===== src/rtl/uart_receiver_if.sv =====
// Bundles the serial line and the received-byte outputs of the UART receiver.
// The receiver side uses master; the line driver and consumer side uses slave.
interface uart_receiver_if;
  logic       bit_in;
  logic [7:0] data_out;
  logic       valid;
  logic       frame_err;
  logic       busy;

  modport master (
    input  bit_in,
    output data_out,
    output valid,
    output frame_err,
    output busy
  );

  modport slave (
    output bit_in,
    input  data_out,
    input  valid,
    input  frame_err,
    input  busy
  );
endinterface


===== src/rtl/uart_receiver.sv =====
// 8N1 UART receiver with a 2-flop input synchronizer and mid-bit sampling.
// Publishes each correctly framed byte with a one-cycle valid pulse; a bad stop bit gives frame_err.
module uart_receiver #(
  parameter int CLKS_PER_BIT = 16
) (
  input  logic             clk,
  input  logic             rst,
  uart_receiver_if.master  rx
);

  localparam int CW = $clog2(CLKS_PER_BIT);
  localparam logic [CW-1:0] HALF_M1 = CW'(CLKS_PER_BIT / 2 - 1);
  localparam logic [CW-1:0] FULL_M1 = CW'(CLKS_PER_BIT - 1);

  localparam logic [2:0] IDLE      = 3'd0;
  localparam logic [2:0] START     = 3'd1;
  localparam logic [2:0] DATA      = 3'd2;
  localparam logic [2:0] STOP      = 3'd3;
  localparam logic [2:0] WAIT_IDLE = 3'd4;

  logic          sync1_q, sync1_d;
  logic          sync2_q, sync2_d;
  logic [2:0]    state_q, state_d;
  logic [CW-1:0] cnt_q, cnt_d;
  logic [2:0]    bit_cnt_q, bit_cnt_d;
  logic [7:0]    shift_q, shift_d;
  logic [7:0]    data_q, data_d;
  logic          valid_q, valid_d;
  logic          ferr_q, ferr_d;

  always_comb begin
    sync1_d   = rx.bit_in;
    sync2_d   = sync1_q;
    state_d   = state_q;
    cnt_d     = cnt_q + CW'(1);
    bit_cnt_d = bit_cnt_q;
    shift_d   = shift_q;
    data_d    = data_q;
    valid_d   = 1'b0;
    ferr_d    = 1'b0;

    case (state_q)
      IDLE: begin
        cnt_d = '0;
        if (!sync2_q) begin
          state_d   = START;
          bit_cnt_d = 3'd0;
        end
      end
      START: begin
        if (cnt_q == HALF_M1) begin
          cnt_d   = '0;
          state_d = sync2_q ? IDLE : DATA;
        end
      end
      DATA: begin
        if (cnt_q == FULL_M1) begin
          cnt_d              = '0;
          shift_d[bit_cnt_q] = sync2_q;
          if (bit_cnt_q == 3'd7) begin
            state_d = STOP;
          end else begin
            bit_cnt_d = bit_cnt_q + 3'd1;
          end
        end
      end
      STOP: begin
        if (cnt_q == FULL_M1) begin
          cnt_d = '0;
          if (sync2_q) begin
            data_d  = shift_q;
            valid_d = 1'b1;
            state_d = IDLE;
          end else begin
            ferr_d  = 1'b1;
            state_d = WAIT_IDLE;
          end
        end
      end
      WAIT_IDLE: begin
        // A held-low break reports once and parks here until the line goes idle
        cnt_d = '0;
        if (sync2_q) begin
          state_d = IDLE;
        end
      end
      default: begin
        cnt_d   = '0;
        state_d = IDLE;
      end
    endcase
  end

  always_ff @(posedge clk) begin
    if (rst) begin
      sync1_q   <= 1'b1;
      sync2_q   <= 1'b1;
      state_q   <= IDLE;
      cnt_q     <= '0;
      bit_cnt_q <= 3'd0;
      shift_q   <= 8'h00;
      data_q    <= 8'h00;
      valid_q   <= 1'b0;
      ferr_q    <= 1'b0;
    end else begin
      sync1_q   <= sync1_d;
      sync2_q   <= sync2_d;
      state_q   <= state_d;
      cnt_q     <= cnt_d;
      bit_cnt_q <= bit_cnt_d;
      shift_q   <= shift_d;
      data_q    <= data_d;
      valid_q   <= valid_d;
      ferr_q    <= ferr_d;
    end
  end

  assign rx.data_out  = data_q;
  assign rx.valid     = valid_q;
  assign rx.frame_err = ferr_q;
  assign rx.busy      = (state_q != IDLE);

endmodule


===== src/flat_wrapper.sv =====
// flat-port wrapper written by rule: the top's interface ports become plain ports
module uart_receiver_flat 
#(
  parameter int CLKS_PER_BIT = 16
)
  (clk, rst, rx_bit_in, rx_data_out, rx_valid, rx_frame_err, rx_busy);
  uart_receiver_if rx_i ();
  input  logic clk;
  input  logic rst;
  input wire logic [$bits(rx_i.bit_in)-1:0] rx_bit_in;
  output wire logic [$bits(rx_i.data_out)-1:0] rx_data_out;
  output wire logic [$bits(rx_i.valid)-1:0] rx_valid;
  output wire logic [$bits(rx_i.frame_err)-1:0] rx_frame_err;
  output wire logic [$bits(rx_i.busy)-1:0] rx_busy;
  assign rx_i.bit_in = rx_bit_in;
  assign rx_data_out = rx_i.data_out;
  assign rx_valid = rx_i.valid;
  assign rx_frame_err = rx_i.frame_err;
  assign rx_busy = rx_i.busy;
  uart_receiver #(.CLKS_PER_BIT(CLKS_PER_BIT)) u_core (.clk(clk), .rst(rst), .rx(rx_i));
endmodule

===== config.mk =====
export PLATFORM = asap7
export DESIGN_NAME = uart_receiver_flat
export DESIGN_NICKNAME = d
export VERILOG_FILES = /design/src/rtl/uart_receiver_if.sv /design/src/rtl/uart_receiver.sv /design/src/flat_wrapper.sv
export SDC_FILE = /design/constraint.sdc
export NUM_CORES = 1
export LEC_CHECK = 0
export ABC_CLOCK_PERIOD_IN_PS = 365
export BUFFER_PORTS_ARGS = -buffer_cell BUFx3_ASAP7_75t_R
export CORE_MARGIN = 1
export CORE_UTILIZATION = 35
export CORNER = TC
export CTS_CLUSTER_SIZE = 20
export DETAILED_ROUTE_END_ITERATION = 10
export GPL_TIMING_DRIVEN = 0
export PLACE_DENSITY = 0.65
export SLEW_MARGIN = 20
export SYNTH_ARGS = -nofsm -noshare
export SYNTH_HDL_FRONTEND = slang
export SYNTH_SLANG_ARGS = --single-unit

===== constraint.sdc =====
# times in ps, capacitances in fF
create_clock -name clk -period 365 [get_ports clk]
set_input_delay 18.25 -clock clk [delete_from_list [all_inputs] [get_ports clk]]
set_output_delay 18.25 -clock clk [all_outputs]
set_load 2 [all_outputs]

Word-level counts from Yosys, hierarchy flattened:

Index checks and enable logic that the tools add are counted.

* bits in registers: 30
* logic and storage cells: 60
* output and inout bits: 11
* input port bits: 3

* reductions and logical operators: 10
* bitwise gates (word level): 2
* muxes and demuxes: 21
* $lt $le $gt $ge: 2
* add/sub/neg operators: 2
* equal/unequal tests: 14

Operator list (number)
* 2-to-1 mux 3 bit: 10
* case mux 3 bit (5 select lines): 1
* != test 2 x 1 -> 1 bit (second input constant): 5
* bitwise mux 8 bit: 1
* 2-to-1 mux 4 bit: 2
* case mux 4 bit (2 select lines): 1
* == test 3 x 2 -> 1 bit (second input constant): 2
* == test 3 bit (second input constant): 2
* case mux 3 bit (2 select lines): 1
* AND reduction 6 bit: 1
* adder 4 x 1 -> 4 bit (second input constant): 1
* == test 4 x 3 -> 1 bit (second input constant): 1
* == test 4 bit (second input constant): 1
* < comparator 3 x 4 -> 1 bit (second input constant): 1
* != test 2 bit (second input constant): 2
* AND reduction 4 bit: 1
* adder 3 x 1 -> 3 bit (second input constant): 1
* demux 1 bit (select 3 bit): 1
* == test 3 x 1 -> 1 bit (second input constant): 1
* greater-or-equal comparator 3 x 1 -> 1 bit (second input constant): 1
* logical NOT 3 bit: 1
* 2-to-1 mux 1 bit: 3
* AND reduction 3 bit: 1
* nonzero test 3 bit: 1
* 7 further kinds: 8

Depth between registers and ports, before layout:

Gate-level depths: netlist (run 1).

* word-level depth: 5
* gate-level depth with buffers: 7
* mapped depth without buffers: 5

Worst setup path after synthesis (run 1):

OpenSTA, ideal clock, no wires.

* path kind: flip-flop to flip-flop
* start: register u_core.cnt_q[3]
* end: register u_core.data_q[5] (netlist: u_core.rx.data_out[5])
* buffers on the path: 2
* required time: 344.9 ps
* stages on the path, launching flop included: 7
* setup slack: 94.1 ps
* period minus slack after synthesis: 270.9 ps
* arrival: 250.8 ps
* library setup time: 20.1 ps
* cell sequence: DFFHQNx1 -> OR4x1 -> OR5x1 -> BUFx6f -> BUFx12f -> NAND2x1 -> OA211x2

* word-level cells in the longest chain between the ends: 2

RTL lines
* start: declaration: line uart_receiver.sv:24 `logic [CW-1:0] cnt_q, cnt_d;`
* start signal: assignment: line uart_receiver.sv:109 `cnt_q <= cnt_d;`
* == test 4 bit: line uart_receiver.sv:68 `if (cnt_q == FULL_M1) begin`
* AND reduction 3 bit (no source line)
* end signal: assignment: line uart_receiver.sv:112 `data_q <= data_d;`
* end: declaration: line uart_receiver.sv:27 `logic [7:0] data_q, data_d;`

Every way passes these cells.
A chain may end at the register's enable or synchronous reset.

Final worst setup path (run 1):

Same ends and word-level chain as after synthesis.

==> flow_summary_export.csv, run 1 <==
group,metric,value,unit
status,outcome,"finished, final reports clean",
cts,ctsResizeCount,0,
sta,skew,4.46,ps
critical_path,cp.required,403,ps
cts,clockRootBuffer,"BUFx2",
synthesis,syn_area,20.4,µm²
route,wirelength,316,µm
final_layout,area_growth,18.4,%
synthesis,synthDistinctLibCells,25,
synthesis,synthCells,160,
sta,finalCritPeriodShare,0.787,
cts,numCtsBuffers,5,
global_routing,track_usage,0.0463,
sta,slew_headroom,0.790,
floorplanning,die_width,9.64,µm
floorplanning,coreArea,55.1,µm²
pwr,irDropWorstVdd,1320,µV
pwr,power.density,7620,nW/µm²
synthesis,synth_seq_cells,30,
floorplanning,fp-row-count,27,
route,dr.pass1.iters,3,
sta,worst_slack,77.9,ps
critical_path,critPathLaunchType,"flip-flop",
route,dr.first_iter.drc_count,17,
critical_path,crit_path_top_delay_cell,"DFFHQNx1",
critical_path,critPathCaptureType,"flip-flop",
route,ant_nets,0,
pwr,p_leak,24.2,nW
cts,htree_levels,2,
place,port_buffers,13,
synthesis,syn_area_per_cell,0.128,µm²
global_routing,grt_pass1_wl,529,µm
synthesis,syn_nets,163,
sta,max_freq,3480,MHz
synthesis,seq_area_frac_synth,0.428,
cts,clkSinkCount,30,
floorplanning,ios,14,
final_layout,nFillCells,281,
final_layout,seq_area,8.75,µm²
route,viasPerCell,5.76,
sta,finalWorstPathRequiredPeriod,287,ps
floorplanning,die_y,9.64,µm
critical_path,path_cells,"OR4x1 > OR5x1 > BUFx6f > BUFx12f > NAND2x1 > OA211x2",
min_path,hp-class,"input port to flip-flop",
sta,maxSlewViolCount,0,
final_layout,layout-drive-gt1-share,0.373,
synthesis,synth_flop_cell,"DFFHQNx1",
final_layout,multi_input_area,9.54,µm²
place,place_ws,78.0,ps
cts,path_clk_slew,29,ps
cts,cts.path.max_buffers,2,
critical_path,max_stage_delay,74,ps
final_layout,antenna_cells,0,
cts,cts_setup_buffers,0,
synthesis,async_flop_share,0,
cts,postCtsHoldBufs,3,
route,vias,1377,
global_routing,grt_pass1_vias,1224,
critical_path,cp_num_buf_inv,2,
final_layout,nets,187,
floorplanning,start_util,0.371,
sta,worst_pin_slew,67.3,ps
global_routing,grt_max_degree,11,
floorplanning,dieArea,92.9,µm²
sta,setup_viol,0,
global_routing,gr-total-overflow,0,
critical_path,critPathMaxFanout,10,
cts,clk_latency,50,ps
critical_path,cp_top_family,"simple AND/OR/NAND/NOR gates",
route,route.detailed.drc,0,
sta,finalSetupTns,0,ps
sta,hold_violations,0,
sta,grt_setup_unrepaired,"no",
critical_path,critPathKind,"flip-flop to flip-flop",
route,wl_per_cell,1.32,µm
job,drv_cap,0,
cts,tritoncts,"done",
critical_path,arrival,325,ps
place,gp_congestion,0.479,
place,dpl.hpwl,231,µm
synthesis,yosysWarningCount,1,
-- placed cells by master, fill, tap and decap left out, types with 2 or more instances in the layout --
| master | netlist | routed |
|---|---|---|
| BUFx2 | 2 | 12 |
| OR4x1 | 4 | 4 |
| NAND2x1 | 17 | 17 |
| OR3x1 | 6 | 6 |
| AND2x2 | 5 | 5 |
| OA211x2 | 15 | 15 |
| DFFHQNx1 | 30 | 30 |
| INVx1 | 27 | 27 |
| AND3x1 | 10 | 10 |
| NOR2x1 | 5 | 5 |
| OR5x1 | 2 | 2 |
| OA21x2 | 8 | 8 |
| XOR2x2 | 2 | 2 |
| OR2x2 | 5 | 5 |
| AND4x1 | 5 | 5 |
| BUFx3 | 4 | 17 |
| OAI21x1 | 5 | 5 |
-- worst paths after layout --
kind	start	endpoint	slack, ps	cells past startpoint
worst max-delay path	u_core.cnt_q[3]	u_core.rx.data_out[5]	78	6
worst min-delay path	rst	u_core.sync1_q	7	3
worst max register to register	u_core.cnt_q[3]	u_core.rx.data_out[5]	78	6
worst min register to register	u_core.sync1_q	u_core.sync2_q	46	1
-- per-stage QoR --
stage / utilization / cells / total power, mW / cell area, µm² / hold WS, ps
after floorplan: - / 160 / 0.119 / 20.4 / 13.9
after global placement: 0.420 / 227 / 0.122 / 23.1 / 34.7
after detailed placement: 0.420 / 227 / 0.122 / 23.1 / 34.6
after CTS: 0.438 / 238 / 0.185 / 24.1 / 2.14
after global routing: 0.439 / 239 / 0.190 / 24.2 / 2.29
final: 0.439 / 239 / 0.184 / 24.2 / 6.57
-- registers in the layout, indices dropped and copies added (netlist names) --
register / count
u_core.rx.valid: 1
u_core.sync2_q: 1
u_core.rx.data_out: 8
u_core.cnt_q: 4
u_core.rx.frame_err: 1
u_core.state_q: 3
u_core.sync1_q: 1
u_core.shift_q: 8
u_core.bit_cnt_q: 3
-- where the power goes --
part | internal [mW] | switching, mW
Combinational | 0.00883 | 0.00986
Clock | 0.0330 | 0.0328
Sequential | 0.0987 | 0.00114
Total | 0.141 | 0.0438
-- final cells by class --
class	count	share of cell area
tap	54	0.0651
inverter	28	0.0512
sequential	30	0.362
multi-input combinational	94	0.394
clock buffer	8	0.0313
buffer	8	0.0374
timing repair buffer	17	0.0591
-- cells in the mapped netlist (4+ instances only) --
| master | n | area (µm²) |
|---|---|---|
| OA21x2 | 8 | 0.816 |
| OR4x1 | 4 | 0.408 |
| OR3x1 | 6 | 0.525 |
| NOR2x1 | 5 | 0.437 |
| AND4x1 | 5 | 0.510 |
| AND3x1 | 10 | 0.875 |
| OAI21x1 | 5 | 0.583 |
| DFFHQNx1 | 30 | 8.75 |
| OA211x2 | 15 | 1.75 |
| NAND2x1 | 17 | 1.49 |
| INVx1 | 27 | 1.18 |
| OR2x2 | 5 | 0.437 |
| BUFx3 | 4 | 0.350 |
| AND2x2 | 5 | 0.437 |
-- cell families (layout without fill, tap and decap cells) --
kind of cell | Yosys count | after routing | share of synthesized area
AOI/OAI and AO/OA | 31 | 31 | 0.176
buffers and inverters | 36 | 61 | 0.105
DFF | 30 | 30 | 0.428
xor gates and xnor gates | 2 | 2 | 0.0157
and+or+nand+nor | 61 | 61 | 0.276
-- tightest hold or removal path, cell delays in order --
cell and delay, ps:
BUFx2 15, BUFx3 17, OR2x2 22
-- routing by layer --
layer  global-route usage  wire, µm  up-vias
M1                      -         -      583
M2                  0.107       140      730
M3                 0.0800       140       51
M4                 0.0195        24       13
M5                 0.0222        10        0
M6                      0         0        0
M7                      0         0        -
Note: power is estimated with default switching activity, not from simulation.
==> run 2: changes to the inputs <==
--- a/config.mk
+++ b/config.mk
@@ -5,7 +5,7 @@
 export SDC_FILE = /design/constraint.sdc
 export NUM_CORES = 1
 export LEC_CHECK = 0
-export ABC_CLOCK_PERIOD_IN_PS = 365
+export ABC_CLOCK_PERIOD_IN_PS = 235
 export BUFFER_PORTS_ARGS = -buffer_cell BUFx3_ASAP7_75t_R
 export CORE_MARGIN = 1
 export CORE_UTILIZATION = 35
@@ -13,7 +13,7 @@
 export CTS_CLUSTER_SIZE = 20
 export DETAILED_ROUTE_END_ITERATION = 10
 export GPL_TIMING_DRIVEN = 0
-export PLACE_DENSITY = 0.65
+export PLACE_DENSITY = 0.66
 export SLEW_MARGIN = 20
 export SYNTH_ARGS = -nofsm -noshare
 export SYNTH_HDL_FRONTEND = slang
==> constraint.sdc (replaced) <==
# times in ps, capacitances in fF
create_clock -name clk -period 235 [get_ports clk]
set_input_delay 11.75 -clock clk [delete_from_list [all_inputs] [get_ports clk]]
set_output_delay 11.75 -clock clk [all_outputs]
set_load 2 [all_outputs]
==> flow_summary_export.csv, run 2 (synthesis results as in run 1) <==
group,metric,value,unit
pwr,power.density,9820,nW/µm²
pwr,p_int,204,µW
final_layout,area_growth,35.6,%
route,ant_nets,0,
floorplanning,coreArea,55.1,µm²
sta,skew,3.91,ps
floorplanning,fp-row-count,27,
global_routing,track_usage,0.0536,
floorplanning,dieArea,92.9,µm²
pwr,p_sw,68.4,µW
route,viasPerCell,5.88,
sta,finalWorstPathRequiredPeriod,259,ps
pwr,clkPwrFrac,0.285,
cts,numCtsBuffers,5,
sta,finalCritPeriodShare,1.10,
route,vias,1541,
cts,cts.path.max_buffers,2,
cts,clkSinkCount,30,
sta,hold_violations,0,
pwr,p_leak,32.7,nW
sta,slew_headroom,0.811,
critical_path,critPathLaunchType,"flip-flop",
pwr,netSwitchingFraction,0.251,
sta,worst_slack,-23.6,ps
global_routing,grt_pass1_vias,1420,
floorplanning,die_y,9.64,µm
floorplanning,ios,14,
critical_path,arrival,306,ps
place,place_inst,227,
final_layout,nets,212,
final_layout,finalCoreUtilization,0.503,
sta,setup_viol,19,
critical_path,cp.required,283,ps
critical_path,critPathKind,"flip-flop to flip-flop",
min_path,hp-class,"input port to flip-flop",
pwr,sequentialPowerShare,0.570,
global_routing,gr-total-overflow,0,
final_layout,final_common_cell,"BUFx3",
floorplanning,die_width,9.64,µm
job,drv_cap,0,
critical_path,critPathCaptureType,"flip-flop",
place,port_buffers,13,
global_routing,grt_max_degree,11,
sta,grt_setup_unrepaired,"yes",
route,route.detailed.drc,0,
status,outcome,"finished with violations",
pwr,irDropWorstVdd,2010,µV
place,place_area,23.1,µm²
cts,path_clk_slew,27,ps
pwr,pwr-share-comb,0.146,
final_layout,layout-drive-gt1-share,0.505,
route,wl_per_cell,1.45,µm
cts,tritoncts,"done",
sta,max_freq,3870,MHz
route,dr.first_iter.drc_count,29,
final_layout,antenna_cells,0,
cts,htree_levels,2,
route,dr.pass1.iters,3,
place,gp_congestion,0.476,
final_layout,final_cell_mix,"BUFx3, DFFHQNx1, INVx1",
route,wirelength,379,µm
place,place_ws,-43.5,ps
sta,maxSlewViolCount,0,
final_layout,final_area,27.7,µm²
floorplanning,start_util,0.371,
cts,clk_latency,49,ps
status,violations,"setup timing",
final_layout,stdcell_count,262,
cts,clockRootBuffer,"BUFx2",
sta,worst_pin_slew,60.5,ps
place,dpl.hpwl,233,µm
critical_path,critPathMaxFanout,4,
global_routing,grt_pass1_wl,611,µm
==> run 2: cell count changes in the layout (fill, tap and decap cells not counted), sizes merged <==
cell,before,now
BUF,33,56
==> run 2: through the flow <==
step	hold slack (ps)	total power [mW]	TNS, ps
global route	13.4	0.278	-380
finish	15.3	0.272	-295
CTS	1.29	0.269	-247
floorplan	7.44	0.185	-197
detailed placement	28.3	0.190	-401
global placement	28.2	0.190	-397
==> run 2: timing repair <==
action | in CTS | in global routing
resized for setup | 17 | 9
setup buffers | 20 | 5
setup endpoints to repair | 19 | 21
pin swaps | 17 | 12
hold endpoints to repair | 3 | 1
hold buffers | 4 | 1
==> run 2: final timing paths <==
kind,from,endpoint,slack [ps],cells past startpoint
worst max-delay path,u_core.cnt_q[0],u_core.state_q[1],-24,6
worst min-delay path,rx_bit_in,u_core.sync1_q,15,4
worst max register to register,u_core.cnt_q[0],u_core.state_q[1],-24,6
worst min register to register,u_core.sync1_q,u_core.sync2_q,49,1
==> run 2: metal layers <==
metal	vias up	GRT usage	wire, µm
M7	-	0	0
M4	12	0.0240	29
M1	630	-	-
M3	73	0.107	193
M5	0	0.0180	9
M2	826	0.112	147
M6	0	0	0
==> run 2: power by group through the flow <==
stage	registers [mW]	clock network, mW	logic, mW
final	0.155	0.0774	0.0397
after global routing	0.155	0.0815	0.0415
after CTS	0.155	0.0779	0.0362
after detailed placement	0.162	0	0.0279
after global placement	0.162	0	0.0280
after floorplan	0.162	0	0.0229
==> run 2: critical path, cell delays in order (launching register included) <==
cell,delay (ps)
DFFHQNx1,64
OR4x1,46
BUFx6f,23
AND3x1,17
OR5x1,56
AND2x2,28
OA21x2,23
==> run 2: area by class of cell <==
type / instances / area [µm²]
fillers: 294 / 27.4
flip-flops and latches: 30 / 8.75
multi-input cells: 94 / 10.3
inverters: 28 / 1.33
clock buffers: 6 / 0.481
plain buffers: 7 / 0.875
repair buffers: 43 / 4.39
well taps: 54 / 1.57
==> run 3: changes to the inputs <==
--- a/config.mk
+++ b/config.mk
@@ -7,7 +7,7 @@
 export LEC_CHECK = 0
 export ABC_CLOCK_PERIOD_IN_PS = 235
 export BUFFER_PORTS_ARGS = -buffer_cell BUFx3_ASAP7_75t_R
-export CORE_MARGIN = 1
+export CORE_MARGIN = 3
 export CORE_UTILIZATION = 35
 export CORNER = TC
 export CTS_CLUSTER_SIZE = 20
==> flow_summary_export.csv, run 3 (synthesis results as in run 1) <==
group,metric,value,unit
min_path,holdPathEnd,"u_core.sync1_q",
pwr,irDropWorstVdd,2420,µV
cts,cts.path.max_buffers,2,
sta,setup_viol,21,
final_layout,antenna_cells,0,
status,outcome,"finished with violations",
sta,grt_setup_unrepaired,"yes",
global_routing,grt_pass1_wl,650,µm
status,violations,"setup timing",
route,m4_wirelength,31,µm
job,drv_cap,0,
cts,numCtsBuffers,5,
floorplanning,die_y,13.6,µm
critical_path,r2r-start,"u_core.cnt_q[1]",
route,m3_length,191,µm
cts,clk_latency,51,ps
place,place_inst,227,
sta,maxSlewViolCount,0,
final_layout,nFillCells,283,
route,ant_nets,0,
final_layout,layout-drive-gt1-share,0.476,
pwr,power.density,10400,nW/µm²
final_layout,area_growth,32.3,%
min_path,hp-class,"input port to flip-flop",
global_routing,track_usage,0.0271,
critical_path,rrSetupSlack,-26,ps
sta,skew,4.75,ps
sta,finalCritPeriodShare,1.11,
route,wl_per_cell,1.51,µm
sta,worst_slack,-26.2,ps
cts,clkSinkCount,30,
final_layout,final_common_cell,"BUFx3",
critical_path,cp.required,274,ps
final_layout,nets,211,
final_layout,final_cell_mix,"BUFx3, DFFHQNx1, INVx1",
cts,tritoncts,"done",
floorplanning,dieArea,186,µm²
cts,path_clk_slew,30,ps
min_path,holdCritStartpoint,"rx_bit_in",
final_layout,finalCoreUtilization,0.487,
sta,finalWorstPathRequiredPeriod,261,ps
critical_path,critPathCaptureType,"flip-flop",
sta,hold_violations,0,
cts,clockRootBuffer,"BUFx2",
pwr,p_leak,30.8,nW
critical_path,critPathMaxFanout,7,
sta,slew_headroom,0.820,
global_routing,grt_pass1_vias,1441,
critical_path,rr_endpoint,"u_core.rx.data_out[3]",
sta,max_freq,3830,MHz
critical_path,arrival,300,ps
pwr,p_total,280,µW
critical_path,critPathKind,"flip-flop to flip-flop",
place,port_buffers,13,
sta,whs,13.6,ps
floorplanning,start_util,0.368,
final_layout,stdcell_count,262,
global_routing,grt_max_degree,11,
route,viasPerCell,5.75,
cts,htree_levels,2,
place,dpl.hpwl,258,µm
sta,worst_pin_slew,57.7,ps
route,vias,1507,
route,route.detailed.drc,0,
global_routing,gr-total-overflow,0,
route,dr.first_iter.drc_count,13,
floorplanning,fp-row-count,27,
min_path,hold-path-cell-count,4,
floorplanning,ios,14,
place,gp_congestion,0.489,
floorplanning,coreArea,55.5,µm²
route,dr.pass1.iters,2,
route,wirelength,395,µm
route,m2_length,164,µm
critical_path,critPathLaunchType,"flip-flop",
critical_path,r2r_cells,6,
floorplanning,die_width,13.6,µm
run 3: routing by layer:
layer,share of wire,global-route usage
M2,0.42,0.0595
M3,0.48,0.0530
M4,0.078,0.0128
M5,0.018,0.00550
M6,0,0
M7,0,0
run 3: power breakdown:
| group | internal [mW] | total, mW | switching [mW] |
|---|---|---|---|
| combinational | 0.0223 | 0.0415 | 0.0192 |
| clock | 0.0312 | 0.0837 | 0.0525 |
| sequential | 0.153 | 0.155 | 0.00145 |
| total | 0.207 | 0.280 | 0.0731 |
run 3: per-stage QoR:
step	worst slack, ps	area (µm²)	setup TNS [ps]
final	-26.2	27.0	-333
after global routing	-32.5	27.0	-447
after CTS	-22.6	26.9	-272
after detailed placement	-44.0	23.1	-415
after global placement	-46.6	23.1	-443
after floorplan	-30.4	20.4	-197
run 3: worst max-delay path by stage:
stage	endpoint	depth (start not counted)	from
2_1_floorplan	u_core.rx.data_out[5]	6	u_core.cnt_q[3]
3_3_place_gp	u_core.rx.data_out[5]	6	u_core.cnt_q[3]
3_5_place_dp	u_core.rx.data_out[5]	6	u_core.cnt_q[3]
4_1_cts	u_core.rx.data_out[1]	5	u_core.cnt_q[1]
5_1_grt	u_core.rx.data_out[3]	6	u_core.cnt_q[1]
6_report	u_core.rx.data_out[3]	6	u_core.cnt_q[1]
run 3: what timing repair did:
action | in CTS | in global routing
endpoints found under the setup margin | 19 | 22
setup buffers | 22 | 1
pin swaps | 16 | 19
hold buffers | 5 | 0
cloned | 1 | 0
gates resized for setup | 11 | 2
endpoints found under the hold margin | 3 | 0
run 3: worst max-delay path, stage by stage (launching register included):
cell	delay, ps
DFFHQNx1	68
OR4x1	50
OR5x1	46
BUFx6f	25
BUFx6f	21
NAND2x1	8
OA211x2	27
run 3: area by class of cell:
class,instances,area [µm²],area share
clock buffer,6,0.481,0.0178
inverter,28,1.27,0.0470
tap,54,1.57,0.0583
sequential,30,8.76,0.324
multi-input combinational,94,9.96,0.369
clock inverter,1,0.0729,0.00270
timing repair buffer,42,4.02,0.149
buffer,7,0.875,0.0324
